==> config.mk <==
export PLATFORM = asap7
export DESIGN_NAME = reu_dma_engine
export DESIGN_NICKNAME = d
export VERILOG_FILES = /design/src/rtl/reu_dma_engine.sv
export SDC_FILE = /design/constraint.sdc
export NUM_CORES = 1
export LEC_CHECK = 0
export BUFFER_PORTS_ARGS = -buffer_cell BUFx2_ASAP7_75t_R
export CAP_MARGIN = 25
export CORE_MARGIN = 1
export CORE_UTILIZATION = 58
export CORNER = WC
export CTS_BUF_LIST = BUFx2_ASAP7_75t_R BUFx4_ASAP7_75t_R BUFx8_ASAP7_75t_R
export CTS_CLUSTER_DIAMETER = 15
export DETAILED_ROUTE_END_ITERATION = 12
export PLACE_DENSITY = 0.9
export REMOVE_ABC_BUFFERS = 1
export SYNTH_ARGS = -nofsm -noshare
export SYNTH_HDL_FRONTEND = slang
export SYNTH_SLANG_ARGS = --single-unit
==> constraint.sdc <==
# times in ps, capacitances in fF
create_clock -name clk -period 1330 [get_ports clk]
set_clock_uncertainty 20 [all_clocks]
set_input_delay 133 -clock clk [delete_from_list [all_inputs] [get_ports clk]]
set_output_delay 133 -clock clk [all_outputs]
set_load 10 [all_outputs]
==> src/rtl/reu_dma_engine.sv <==
// reu_dma_engine: REU transfer sequencer (initiator side of the dma_* toggle handshake).
//
// Moves bytes between C64 address space (through bus_manager's toggle handshake)
// and external REU RAM (level request / pulse acknowledge). Four commands:
// stash (C64->REU), fetch (REU->C64), swap and verify. Each byte runs a short
// access sequence followed by a STEP that advances the addresses and counter.
//
// State table:
//   state  | meaning
//   SYNC   | after reset: wait until dma_ack matches dma_req
//   IDLE   | not busy; accept start
//   C64_RD | C64 read through bus_manager (result -> byte_a)
//   C64_WR | C64 write through bus_manager
//   MEM_RD | REU RAM read (result -> byte_b)
//   MEM_WR | REU RAM write
//   CMP    | verify: compare byte_a with byte_b
//   STEP   | advance addresses, decrement remaining
//   FIN    | one-cycle done pulse
//
// Ports:
//   clk, rst                        clock, asynchronous active-high reset
//   start, cmd, c64_addr, reu_addr,
//   length, fix_c64, fix_reu        transfer setup, latched on an accepted start
//   busy, done, verify_err          status
//   cur_c64_addr, cur_reu_addr,
//   remaining                       live transfer pointers for register readback
//   dma_a, dma_d, dma_q, dma_rw,
//   dma_req, dma_ack                C64 DMA cycle, toggle handshake
//   mem_a, mem_d, mem_q, mem_we,
//   mem_req, mem_ack                REU RAM port, level request / pulse ack
module reu_dma_engine #(
    parameter int REU_ADDR_BITS = 24
) (
    input  logic                     clk,
    input  logic                     rst,
    input  logic                     start,
    input  logic [1:0]               cmd,
    input  logic [15:0]              c64_addr,
    input  logic [REU_ADDR_BITS-1:0] reu_addr,
    input  logic [15:0]              length,
    input  logic                     fix_c64,
    input  logic                     fix_reu,
    output logic                     busy,
    output logic                     done,
    output logic                     verify_err,
    output logic [15:0]              cur_c64_addr,
    output logic [REU_ADDR_BITS-1:0] cur_reu_addr,
    output logic [16:0]              remaining,
    output logic [15:0]              dma_a,
    output logic [7:0]               dma_d,
    input  logic [7:0]               dma_q,
    output logic                     dma_rw,
    output logic                     dma_req,
    input  logic                     dma_ack,
    output logic [REU_ADDR_BITS-1:0] mem_a,
    output logic [7:0]               mem_d,
    input  logic [7:0]               mem_q,
    output logic                     mem_we,
    output logic                     mem_req,
    input  logic                     mem_ack
);

    localparam logic [1:0] CMD_STASH  = 2'b00;
    localparam logic [1:0] CMD_FETCH  = 2'b01;
    localparam logic [1:0] CMD_SWAP   = 2'b10;
    localparam logic [1:0] CMD_VERIFY = 2'b11;

    localparam logic [REU_ADDR_BITS-1:0] REU_ONE = {{(REU_ADDR_BITS-1){1'b0}}, 1'b1};

    typedef enum logic [3:0] {
        S_SYNC,
        S_IDLE,
        S_C64_RD,
        S_C64_WR,
        S_MEM_RD,
        S_MEM_WR,
        S_CMP,
        S_STEP,
        S_FIN
    } state_t;

    state_t state, state_nx;

    logic [1:0]               cmd_q;
    logic                     fix_c64_q;
    logic                     fix_reu_q;
    logic [7:0]               byte_a;
    logic [7:0]               byte_b;
    logic                     dma_issued;
    logic                     dma_done;
    logic                     mem_done;
    logic                     enter;
    logic [15:0]              c64_inc;
    logic [15:0]              c64_src;
    logic [REU_ADDR_BITS-1:0] reu_inc;
    logic [REU_ADDR_BITS-1:0] reu_src;

    function automatic state_t first_state(input logic [1:0] c);
        return (c == CMD_FETCH) ? S_MEM_RD : S_C64_RD;
    endfunction

    // dma_issued separates "not yet toggled" from "toggled and acknowledged";
    // both look like dma_ack == dma_req.
    assign dma_done = dma_issued && (dma_ack == dma_req);
    assign mem_done = mem_req && mem_ack;
    assign c64_inc  = fix_c64_q ? cur_c64_addr : cur_c64_addr + 16'd1;
    assign reu_inc  = fix_reu_q ? cur_reu_addr : cur_reu_addr + REU_ONE;
    assign enter    = (state_nx != state);

    // Address presented by the access being entered: the start inputs when
    // leaving IDLE, the advanced pointers when leaving STEP.
    always_comb begin
        c64_src = cur_c64_addr;
        reu_src = cur_reu_addr;
        case (state)
            S_IDLE: begin
                c64_src = c64_addr;
                reu_src = reu_addr;
            end
            S_STEP: begin
                c64_src = c64_inc;
                reu_src = reu_inc;
            end
            default: ;
        endcase
    end

    always_ff @(posedge clk or posedge rst) begin
        if (rst) begin
            state <= S_SYNC;
        end else begin
            state <= state_nx;
        end
    end

    always_comb begin
        state_nx = state;
        busy     = 1'b1;
        done     = 1'b0;
        case (state)
            S_SYNC: begin
                if (dma_ack == dma_req) state_nx = S_IDLE;
            end
            S_IDLE: begin
                busy = 1'b0;
                if (start) state_nx = first_state(cmd);
            end
            S_C64_RD: begin
                if (dma_done) state_nx = (cmd_q == CMD_STASH) ? S_MEM_WR : S_MEM_RD;
            end
            S_C64_WR: begin
                if (dma_done) state_nx = S_STEP;
            end
            S_MEM_RD: begin
                if (mem_done) begin
                    case (cmd_q)
                        CMD_FETCH: state_nx = S_C64_WR;
                        CMD_SWAP:  state_nx = S_MEM_WR;
                        default:   state_nx = S_CMP;
                    endcase
                end
            end
            S_MEM_WR: begin
                if (mem_done) state_nx = (cmd_q == CMD_SWAP) ? S_C64_WR : S_STEP;
            end
            S_CMP: begin
                state_nx = (byte_a != byte_b) ? S_FIN : S_STEP;
            end
            S_STEP: begin
                state_nx = (remaining == 17'd1) ? S_FIN : first_state(cmd_q);
            end
            S_FIN: begin
                done     = 1'b1;
                state_nx = S_IDLE;
            end
            default: state_nx = S_SYNC;
        endcase
    end

    always_ff @(posedge clk or posedge rst) begin
        if (rst) begin
            cmd_q        <= CMD_STASH;
            fix_c64_q    <= 1'b0;
            fix_reu_q    <= 1'b0;
            verify_err   <= 1'b0;
            cur_c64_addr <= '0;
            cur_reu_addr <= '0;
            remaining    <= '0;
            byte_a       <= '0;
            byte_b       <= '0;
            dma_a        <= '0;
            dma_d        <= '0;
            dma_rw       <= 1'b1;
            dma_req      <= 1'b0;
            dma_issued   <= 1'b0;
            mem_a        <= '0;
            mem_d        <= '0;
            mem_we       <= 1'b0;
            mem_req      <= 1'b0;
        end else begin
            if (state == S_IDLE && start) begin
                cmd_q        <= cmd;
                fix_c64_q    <= fix_c64;
                fix_reu_q    <= fix_reu;
                cur_c64_addr <= c64_addr;
                cur_reu_addr <= reu_addr;
                remaining    <= (length == 16'd0) ? 17'h10000 : {1'b0, length};
                verify_err   <= 1'b0;
            end

            if (state == S_STEP) begin
                remaining    <= remaining - 17'd1;
                cur_c64_addr <= c64_inc;
                cur_reu_addr <= reu_inc;
            end

            if (state == S_CMP && byte_a != byte_b) verify_err <= 1'b1;

            // Address/data were set on state entry; the toggle follows one cycle later.
            if ((state == S_C64_RD || state == S_C64_WR) && !dma_issued) begin
                dma_req    <= ~dma_req;
                dma_issued <= 1'b1;
            end
            if (dma_done) begin
                dma_issued <= 1'b0;
                if (state == S_C64_RD) byte_a <= dma_q;
            end

            // mem_req rises on the first cycle in a MEM state, so it is low for at
            // least one cycle between back-to-back REU accesses.
            if ((state == S_MEM_RD || state == S_MEM_WR) && !mem_req) mem_req <= 1'b1;
            if (mem_done) begin
                mem_req <= 1'b0;
                mem_we  <= 1'b0;
                if (state == S_MEM_RD) byte_b <= mem_q;
            end

            // Entry loads come last so they win over the completion clears above.
            // Data captured in the same cycle is forwarded straight from the port.
            if (enter && state_nx == S_C64_RD) begin
                dma_a  <= c64_src;
                dma_rw <= 1'b1;
            end
            if (enter && state_nx == S_C64_WR) begin
                dma_a  <= c64_src;
                dma_rw <= 1'b0;
                dma_d  <= (state == S_MEM_RD) ? mem_q : byte_b;
            end
            if (enter && state_nx == S_MEM_RD) begin
                mem_a  <= reu_src;
                mem_we <= 1'b0;
            end
            if (enter && state_nx == S_MEM_WR) begin
                mem_a  <= reu_src;
                mem_we <= 1'b1;
                mem_d  <= (state == S_C64_RD) ? dma_q : byte_a;
            end
        end
    end

endmodule
==> metrics.cfg, run 1 <==
[run_status]
status = finished clean

[critical_path]
endpoint_kind = flip-flop
critical_path_peak_fanout = 30
cp.required_ps = 1395
crit_type = reg2reg
arrival_ps = 982
start_kind = flip-flop

[floorplanning]
fp.coreArea_um2 = 216
die_x_um = 16.9
start_util = 0.594
io_pins = 201
die-area_um2 = 284
die_y_um = 16.9
rows = 54

[logic_synthesis]
synthFlopType = DFFASRHQNx1
synthAdderAreaFrac = 0
synth-seq-cells = 143
seq_area_frac_synth = 0.423
netlist_area_um2 = 128
synth_cell_types = 32
synth_simple_gate_area_share = 0.182
synth_compound_area_frac = 0.291
synth_area_per_cell_um2 = 0.133
yosysWarnings = 1
synthCells = 961
synth-xor-area-share = 0.0189
synth_comb_area_leader = compound AO/OA/AOI/OAI gates
async_flop_share = 1.00

[grt]
m4_usage = 0.0468
m3_usage = 0.256
grt_pass1_vias = 9338
grt_max_degree = 127
grt_use_total = 0.127
gr-total-overflow = 0
grt_busiest_layer = M2
grtUsagem2 = 0.292
grt_pass1_wl_mm = 4.71

[clock_tree]
hold_buffers = 0
ctsResizeCount = 0
cts_sinks = 143
postCtsSetupRepairBufs = 0
clk_pin_slew_ps = 29
clk_latency_ps = 120
root_buffer = BUFx4
tritoncts = done
h-tree-depth = 4
cts-buffers-inserted = 17
clockBufferDepth = 2

[pwr]
pwr-share-comb = 0.609
power_density_nw_per_um2 = 4910
p_int_mw = 0.376
switchingPower_mw = 0.380
leakagePower_nw = 1420
p_sw_frac = 0.502
vdd_drop_max_mv = 1.96
power_frac_clock = 0.114
seqPwrFrac = 0.277

[sta]
setup_viol = 0
fin_tns_setup_ps = 0
worstMarginPinSlew_ps = 279
fin_crit_sh = 0.689
drv_slew = 0
fmax_mhz = 1090
hold_viol = 0
rsz0062_at_grt = false
finalCriticalPeriod_ps = 917
worst_slack_ps = 413
maxSlewHeadroom = 0.127

[placement]
dpl.hpwl_mm = 2.20
placed_area_um2 = 148
numPortBuffers = 200
gp_congestion = 0.599
dp_slack_ps = 427

[detailed_routing]
m2Wirelength_um = 925
wl_m3_mm = 1.51
vias = 10632
wl_m4_um = 524
drt_iter0_drc = 355
drc = 0
dr.pass1.iters = 4
ant_nets = 0
wl_per_cell_um = 2.19
wirelength_mm = 3.05
vias_per_cell = 7.64

[finish]
num_antenna_cells = 0
drive_gt1_frac = 0.306
syn_to_final_growth_pct = 20.3
fin_nets = 1351
nFillCells = 1084
stdcell_area_um2 = 154

[job]
cap_violations = 0

[hold_path]
worst_hold_path_type = in2reg

-- registers in the layout (all words and copies together), names as in the netlist, 2 cells and up --
signal / cells
byte_a: 8
dma_a: 16
remaining: 17
cmd_q: 2
cur_reu_addr: 24
byte_b: 8
mem_d: 8
mem_a: 24
dma_d: 8
state: 4
cur_c64_addr: 16
-- through the flow --
| stage | cells | power [mW] | hold slack, ps | utilization |
|---|---|---|---|---|
| 2_1_floorplan | 1042 | 0.591 | 60.9 | - |
| 3_3_place_gp | 1359 | 0.665 | 64.6 | 0.688 |
| 3_5_place_dp | 1359 | 0.671 | 65.0 | 0.688 |
| 4_1_cts | 1391 | 0.756 | 26.1 | 0.715 |
| 5_1_grt | 1391 | 0.780 | 20.0 | 0.715 |
| 6_report | 1391 | 0.757 | 28.6 | 0.715 |
-- cells in the final DEF (no fill, tap or decap), types with 31 or more instances in the layout --
master / Yosys / final
AND3x1: 36 / 36
AO221x1: 58 / 58
BUFx2: 60 / 207
INVx1: 149 / 148
OA21x2: 85 / 85
DFFASRHQNx1: 143 / 143
AO32x1: 31 / 31
NAND2x1: 75 / 75
AO21x1: 108 / 108
TIEHIx1: 1 / 143
-- synth_stat cells, drive strengths merged (2+ instances only) --
cell / n / share of area
INV: 149 / 0.051
OAI21: 15 / 0.014
NOR3: 3 / 0.0038
OR5: 5 / 0.0045
OA211: 5 / 0.0045
AOI22: 2 / 0.0023
BUF: 61 / 0.035
AOI21: 29 / 0.026
AO21: 108 / 0.074
OA21: 85 / 0.068
XNOR2: 13 / 0.016
OR3: 20 / 0.014
XOR2: 2 / 0.0025
DFFASRHQN: 143 / 0.42
AOI211: 3 / 0.0041
AO221: 58 / 0.066
NAND2: 75 / 0.051
OR4: 16 / 0.013
AND3: 36 / 0.025
AND5: 4 / 0.0036
AND2: 19 / 0.013
AO32: 31 / 0.028
NOR2: 26 / 0.018
OR2: 24 / 0.016
AND4: 24 / 0.019
-- kinds of logic after synthesis --
logic type,count (synthesis)
AO/OA/AOI/OAI,339
XOR/XNOR,15
buffers and inverters,210
flip-flops,143
other,1
AND/OR/NAND/NOR,253
-- critical path: stages (launching register included) --
cell,delay [ps]
DFFASRHQNx1,130
INVx1,62
AND3x1,134
NAND2x1,118
OAI21x1,47
OR4x1,42
AO31x2,109
BUFx2,142
OA21x2,69
-- path summary, 6_finish.rpt --
path | startpoint | to | slack [ps] | cells past startpoint
setup reg to reg | state[0] | mem_a[12] | 413 | 8
hold / removal | cmd[0] | cmd_q[0] | 29 | 2
min in group asynchronous | rst | mem_a[20] | 31 | 2
max in group asynchronous | rst | dma_rw | 974 | 3
hold reg to reg | dma_a[4] | dma_a[4] | 66 | 1
setup / recovery | state[0] | mem_a[12] | 413 | 8
-- power groups by stage --
| stage | logic, mW | registers (mW) | clock network (mW) |
|---|---|---|---|
| final | 0.461 | 0.210 | 0.0864 |
| after global routing | 0.477 | 0.213 | 0.0899 |
| after CTS | 0.461 | 0.209 | 0.0866 |
| after detailed placement | 0.460 | 0.211 | 0 |
| after global placement | 0.454 | 0.210 | 0 |
| after floorplan | 0.387 | 0.204 | 0 |
-- area by class of cell --
type                    instances  area (µm²)  share of cell area
tie cells                     143        6.25              0.0406
clock buffers                  17        2.90              0.0188
multi-input cells             607        63.0               0.408
inverters                     149        6.56              0.0425
well taps                     108        3.15              0.0204
clock inverters                15        2.80              0.0182
repair buffers                209        15.4              0.0996
flip-flops and latches        143        54.2               0.352
-- metal layers --
metal,share of wire,vias up
M7,0,-
M6,0,0
M5,0.030,0
M4,0.17,114
M3,0.49,1111
M2,0.30,5551
M1,-,3856
No activity file was read; power rests on OpenSTA's default activity.
==> run 2, diff against run 1 <==
==> constraint.sdc (replaced) <==
# times in ps, capacitances in fF
create_clock -name clk -period 913 [get_ports clk]
set_clock_uncertainty 20 [all_clocks]
set_input_delay 91.3 -clock clk [delete_from_list [all_inputs] [get_ports clk]]
set_output_delay 91.3 -clock clk [all_outputs]
set_load 10 [all_outputs]
==> metrics.cfg, run 2 (synthesis gave the netlist of run 1 again) <==
[placement]
numPortBuffers = 200  ; unchanged
gp_congestion = 0.603  ; +0.70%
placed_area_um2 = 149  ; +0.28%
dp_cells = 1364  ; +0.37%
dpl.hpwl_mm = 2.21  ; +0.72%
dp_slack_ps = 178  ; -250 ps

[hold_path]
hold_start = cmd[1]
worst_hold_path_type = in2reg

[clock_tree]
cts-buffers-inserted = 17  ; unchanged
tritoncts = done
root_buffer = BUFx4
cts_sinks = 143  ; unchanged
ctsResizeCount = 0  ; unchanged
hold_buffers = 54  ; +54
h-tree-depth = 4  ; unchanged
clk_pin_slew_ps = 25  ; -3 ps
postCtsSetupRepairBufs = 0  ; unchanged
clk_latency_ps = 117  ; -3 ps
clockBufferDepth = 2  ; unchanged

[detailed_routing]
wl_per_cell_um = 2.17  ; -1.3%
vias_per_cell = 7.62  ; -0.32%
wl_m3_mm = 1.56  ; +3.4%
wirelength_mm = 3.15  ; +3.1%
ant_nets = 0  ; unchanged
m2Wirelength_um = 951  ; +2.8%
vias = 11063  ; +4.1%
drc = 0  ; unchanged
dr.pass1.iters = 5  ; +1
wl_m4_um = 511  ; -2.5%
drt_iter0_drc = 459  ; +29%

[finish]
stdcell_area_um2 = 157  ; +1.9%
drive_gt1_frac = 0.337  ; +0.0315
fin_nets = 1412  ; +4.5%
nFillCells = 1063  ; -1.9%
stdcell_count = 1452  ; +4.4%
final_cell_mix = BUFx2, INVx1, DFFASRHQNx1, TIEHIx1, AO21x1
ff_latch_area_um2 = 54.2  ; unchanged
num_antenna_cells = 0  ; unchanged
layout_commonest_cell = BUFx2
reg_top3 = cur_reu_addr: 24 flops, mem_a: 24 flops, remaining: 17 flops
multi_input_area_um2 = 63.0  ; unchanged
syn_to_final_growth_pct = 22.6

[critical_path]
crit_type = reg2reg
arrival_ps = 817  ; -165 ps
cp-startpoint = state[0]
slowest_delay_ps = 129  ; -13 ps
cp.required_ps = 978  ; -418 ps
r2r_start = state[0]
start_kind = flip-flop
critical_path_peak_fanout = 60  ; +100%
cp_slowest_cell = DFFASRHQNx1
regToRegSetupSlack_ps = 161  ; -252 ps
path_delay_family = buffers and inverters
endpoint_kind = flip-flop
crit_chain = INVx1 > AND4x1 > BUFx3 > AOI21x1 > AND3x1 > OR3x1 > BUFx2 > NAND2x1 > OA21x2
crit_buf_inv = 3  ; +1

[sta]
drv_slew = 0  ; unchanged
whs_ps = 5.80  ; -22.8 ps
finalCriticalPeriod_ps = 752  ; -165 ps
rsz0062_at_grt = false
worst_slack_ps = 161  ; -252 ps
maxSlewHeadroom = 0.253  ; +0.126
hold_viol = 0  ; unchanged
fmax_mhz = 1330  ; +22%
setup_viol = 0  ; unchanged
worstMarginPinSlew_ps = 239  ; -40.2 ps
fin_crit_sh = 0.824  ; +0.135
fin_tns_setup_ps = 0  ; unchanged

[floorplanning]
die_x_um = 16.9  ; unchanged
die_y_um = 16.9  ; unchanged
fp.coreArea_um2 = 216  ; unchanged
start_util = 0.594  ; unchanged
die-area_um2 = 284  ; unchanged
rows = 54  ; unchanged
io_pins = 201  ; unchanged

[pwr]
vdd_drop_max_mv = 2.65  ; +35%
power_density_nw_per_um2 = 6980  ; +42%
leakagePower_nw = 1470  ; +3.7%

[grt]
grt_max_degree = 66  ; -48%
gr-total-overflow = 0  ; unchanged
grt_pass1_wl_mm = 4.88  ; +3.6%
grt_use_total = 0.132  ; +0.00484
grt_pass1_vias = 9906  ; +6.1%

[job]
cap_violations = 0  ; unchanged

[run_status]
status = finished clean

[run 2: final cells by class]
| type | instances | area share |
|---|---|---|
| Clock inverter | 14 | 0.00714 |
| Timing Repair Buffer | 270 | 0.126 |
| Multi-Input combinational cell | 607 | 0.401 |
| Sequential cell | 143 | 0.345 |
| Tap cell | 108 | 0.0200 |
| Inverter | 149 | 0.0417 |
| Tie cell | 143 | 0.0398 |
| Clock buffer | 18 | 0.0196 |
[run 2: worst register-to-register path: cells and delay by family (launching register included)]
kind / cells / stage delay [ps]
AO/OA/AOI/OAI: 2 / 78
flip-flops: 1 / 129
AND/OR/NAND/NOR: 4 / 240
buffers and inverters: 3 / 255
[run 2: worst paths after layout]
kind	endpoint	depth (start not counted)
setup / recovery	dma_a[12]	9
hold / removal	cmd_q[1]	4
setup reg to reg	dma_a[12]	9
hold reg to reg	dma_d[4]	1
max in group asynchronous	dma_req	3
min in group asynchronous	mem_d[1]	2
[run 2: routing by layer]
metal | share of wire | global-route usage
M5 | 0.039 | 0.0337
M2 | 0.30 | 0.294
M6 | 0 | 0
M7 | 0 | 0
M4 | 0.16 | 0.0481
M3 | 0.50 | 0.271
[run 2: through the flow]
step	power (mW)	util
2_1_floorplan	0.861	-
3_3_place_gp	0.969	0.690
3_5_place_dp	0.977	0.690
4_1_cts	1.09	0.728
5_1_grt	1.13	0.729
6_report	1.10	0.729
[run 2: report_power, final]
group          switching [mW]  total (mW)  internal [mW]
sequential             0.0640       0.305          0.241
combinational           0.425       0.678          0.252
clock                  0.0575       0.114         0.0562
total                   0.546        1.10          0.549
==> run 3, diff against run 2 <==
--- a/config.mk
+++ b/config.mk
@@ -5,6 +5,7 @@
 export SDC_FILE = /design/constraint.sdc
 export NUM_CORES = 1
 export LEC_CHECK = 0
+export ABC_AREA = 1
 export BUFFER_PORTS_ARGS = -buffer_cell BUFx2_ASAP7_75t_R
 export CAP_MARGIN = 25
 export CORE_MARGIN = 1
==> constraint.sdc (replaced) <==
# times in ps, capacitances in fF
create_clock -name clk -period 769 [get_ports clk]
set_clock_uncertainty 20 [all_clocks]
set_input_delay 76.9 -clock clk [delete_from_list [all_inputs] [get_ports clk]]
set_output_delay 76.9 -clock clk [all_outputs]
set_load 10 [all_outputs]
==> metrics.cfg, run 3 <==
[logic_synthesis]
synth_most_common_cell = INVx1
synth_area_per_cell_um2 = 0.131  ; -2.0%
async_flop_share = 1.00  ; unchanged
yosysWarnings = 1  ; unchanged
synthFlopType = DFFASRHQNx1
synth-seq-cells = 143  ; unchanged
synthCells = 1071  ; +11%
netlist_area_um2 = 140  ; +9.2%
synth_cell_types = 40  ; +25%
seq_area_frac_synth = 0.387  ; -0.0357
synthTopCellsByArea = DFFASRHQNx1, OAI21x1, NAND2x1
yosys.area.top_type = DFFASRHQNx1
yosys-top-cells-count = INVx1, DFFASRHQNx1, NAND2x1, OAI21x1, AO21x1
synth_top_area_frac = 0.387  ; -0.0357

[sta]
hold_viol = 0  ; unchanged
fin_crit_sh = 0.963  ; +0.139
setup_viol = 0  ; unchanged
finalCriticalPeriod_ps = 741  ; -11.7 ps
worst_slack_ps = 28.3  ; -132 ps
worstMarginPinSlew_ps = 265  ; +25.7 ps
rsz0062_at_grt = false
drv_slew = 0  ; unchanged
maxSlewHeadroom = 0.173  ; -0.0804
fmax_mhz = 1350  ; +1.6%

[placement]
numPortBuffers = 200  ; unchanged
gp_congestion = 0.553  ; -8.4%
dpl.hpwl_mm = 2.36  ; +6.6%
placed_area_um2 = 161  ; +8.3%
dp_slack_ps = 43.4  ; -134 ps

[critical_path]
crit_chain = NOR2x1 > NAND2x2 > INVx3 > NAND2x1 > OA21x2 > NAND2x2 > XOR2x2 > AOI21x1 > BUFx3 > NOR2x1 > AOI21x1
crit_buf_inv = 2  ; -1
start_kind = flip-flop
slowest_delay_ps = 149  ; +20 ps
endpoint_kind = flip-flop
regToRegSetupSlack_ps = 28  ; -132 ps
arrival_ps = 800  ; -17 ps
path_delay_family = simple AND/OR/NAND/NOR gates
crit_type = reg2reg
critical_path_peak_fanout = 24  ; -60%
r2r_start = state[0]
cp_slowest_cell = DFFASRHQNx1
cp.required_ps = 828  ; -149 ps
r2r-end = mem_a[16]
ff2ff_path_depth = 11  ; +2

[pwr]
vdd_drop_max_mv = 3.88  ; +47%
report.power.total_mw = 1.49  ; +35%
power_density_nw_per_um2 = 8730  ; +25%
leakagePower_nw = 1630  ; +11%

[clock_tree]
clk_latency_ps = 116  ; about the same
cts-buffers-inserted = 17  ; unchanged
h-tree-depth = 4  ; unchanged
root_buffer = BUFx4
clk_pin_slew_ps = 27  ; about the same
clockBufferDepth = 2  ; unchanged
cts_sinks = 143  ; unchanged
ctsResizeCount = 0  ; unchanged
tritoncts = done
postCtsSetupRepairBufs = 0  ; unchanged
hold_buffers = 32  ; -41%

[floorplanning]
die-area_um2 = 308  ; +8.1%
die_x_um = 17.5  ; +4.0%
rows = 57  ; +5.6%
io_pins = 201  ; unchanged
start_util = 0.587  ; -0.00714
die_y_um = 17.5  ; +4.0%
fp.coreArea_um2 = 239  ; +11%

[grt]
grt_use_total = 0.127  ; -0.00449
grt_pass1_wl_mm = 5.12  ; +4.9%
grt_max_degree = 77  ; +17%
grt_pass1_vias = 10367  ; +4.7%
gr-total-overflow = 0  ; unchanged

[detailed_routing]
drc = 0  ; unchanged
dr.pass1.iters = 4  ; -1
vias = 11276  ; +1.9%
drt_iter0_drc = 303  ; -34%
m2Wirelength_mm = 1.02  ; +6.9%
wl_m3_mm = 1.62  ; +3.8%
wirelength_mm = 3.24  ; +2.9%
ant_nets = 0  ; unchanged
vias_per_cell = 7.17  ; -5.9%
wl_m4_um = 491  ; -3.9%
wl_per_cell_um = 2.06  ; -5.1%

[run_status]
status = finished clean

[finish]
num_antenna_cells = 0  ; unchanged
reg_top3 = cur_reu_addr: 24 flops, mem_a: 24 flops, remaining: 17 flops
fin_nets = 1527  ; +8.1%
nFillCells = 1218  ; +15%
stdcell_area_um2 = 170  ; +8.2%
drive_gt1_frac = 0.298  ; -0.0389
syn_to_final_growth_pct = 21.4
layout_commonest_cell = BUFx2
final_cell_mix = BUFx2, INVx1, DFFASRHQNx1, TIEHIx1
final_core_util = 0.713  ; -0.0157

[hold_path]
worst_hold_path_type = in2async

[job]
cap_violations = 0  ; unchanged

[run 3: cell types whose count changed after synthesis, moves of 17 or more]
cell	before	now
NAND2x1	75	103
AND4x1	24	7
NOR2x1	26	96
INVx1	149	167
OA21x2	85	22
OA22x2	1	23
AND2x2	19	36
OAI21x1	15	103
AO221x1	58	6
AOI22x1	2	20
OR2x2	24	2
[run 3: worst max path at each step]
stage / startpoint / to / depth (start not counted)
3_5_place_dp: state[0] / mem_a[20] / 11
2_1_floorplan: state[0] / remaining[3] / 7
5_1_grt: state[0] / mem_a[16] / 11
6_report: state[0] / mem_a[16] / 11
4_1_cts: state[0] / mem_a[20] / 11
3_3_place_gp: state[0] / mem_a[22] / 11
[run 3: where the power goes]
part / total (mW) / switching, mW / internal (mW)
Clock: 0.146 / 0.0737 / 0.0718
Combinational: 0.972 / 0.654 / 0.316
Sequential: 0.368 / 0.0754 / 0.292
[run 3: stage by stage]
stage               setup TNS (ps)  std cells  hold slack, ps
floorplan                   -50497       1157            59.2
global placement                 0       1489            62.2
detailed placement               0       1489            62.4
CTS                              0       1553           0.811
global route                     0       1573          -0.235
finish                           0       1573            3.18
[run 3: layer usage]
layer,up-vias,share of wire,track usage
M1,4166,-,-
M2,6064,0.31,0.291
M3,936,0.50,0.263
M4,110,0.15,0.0399
M5,0,0.033,0.0301
M6,0,0,0
M7,-,0,0
[run 3: cell families (layout without fill, tap and decap cells)]
family | after synthesis | in the layout | share of synthesized area
other | 1 | 143 | 0.000312
buffers and inverters | 233 | 479 | 0.0891
AO/OA/AOI/OAI | 333 | 333 | 0.266
AND/OR/NAND/NOR | 342 | 342 | 0.236
flip-flops | 143 | 143 | 0.387
XOR/XNOR | 19 | 19 | 0.0218
[run 3: area by class of cell]
cell class,instances,area (µm²),share of cell area
multi-input cells,694,73.3,0.431
repair buffers,270,20.0,0.118
clock buffers,19,3.25,0.0191
clock inverters,13,1.69,0.00995
inverters,177,8.02,0.0472
flip-flops and latches,143,54.2,0.319
well taps,114,3.32,0.0195
tie cells,143,6.25,0.0368
[run 3: worst register-to-register path: stages, from the launching register on]
cell,delay [ps]
DFFASRHQNx1,149
NOR2x1,76
NAND2x2,50
INVx3,52
NAND2x1,32
OA21x2,46
NAND2x2,23
XOR2x2,57
AOI21x1,33
BUFx3,83
NOR2x1,60
AOI21x1,25
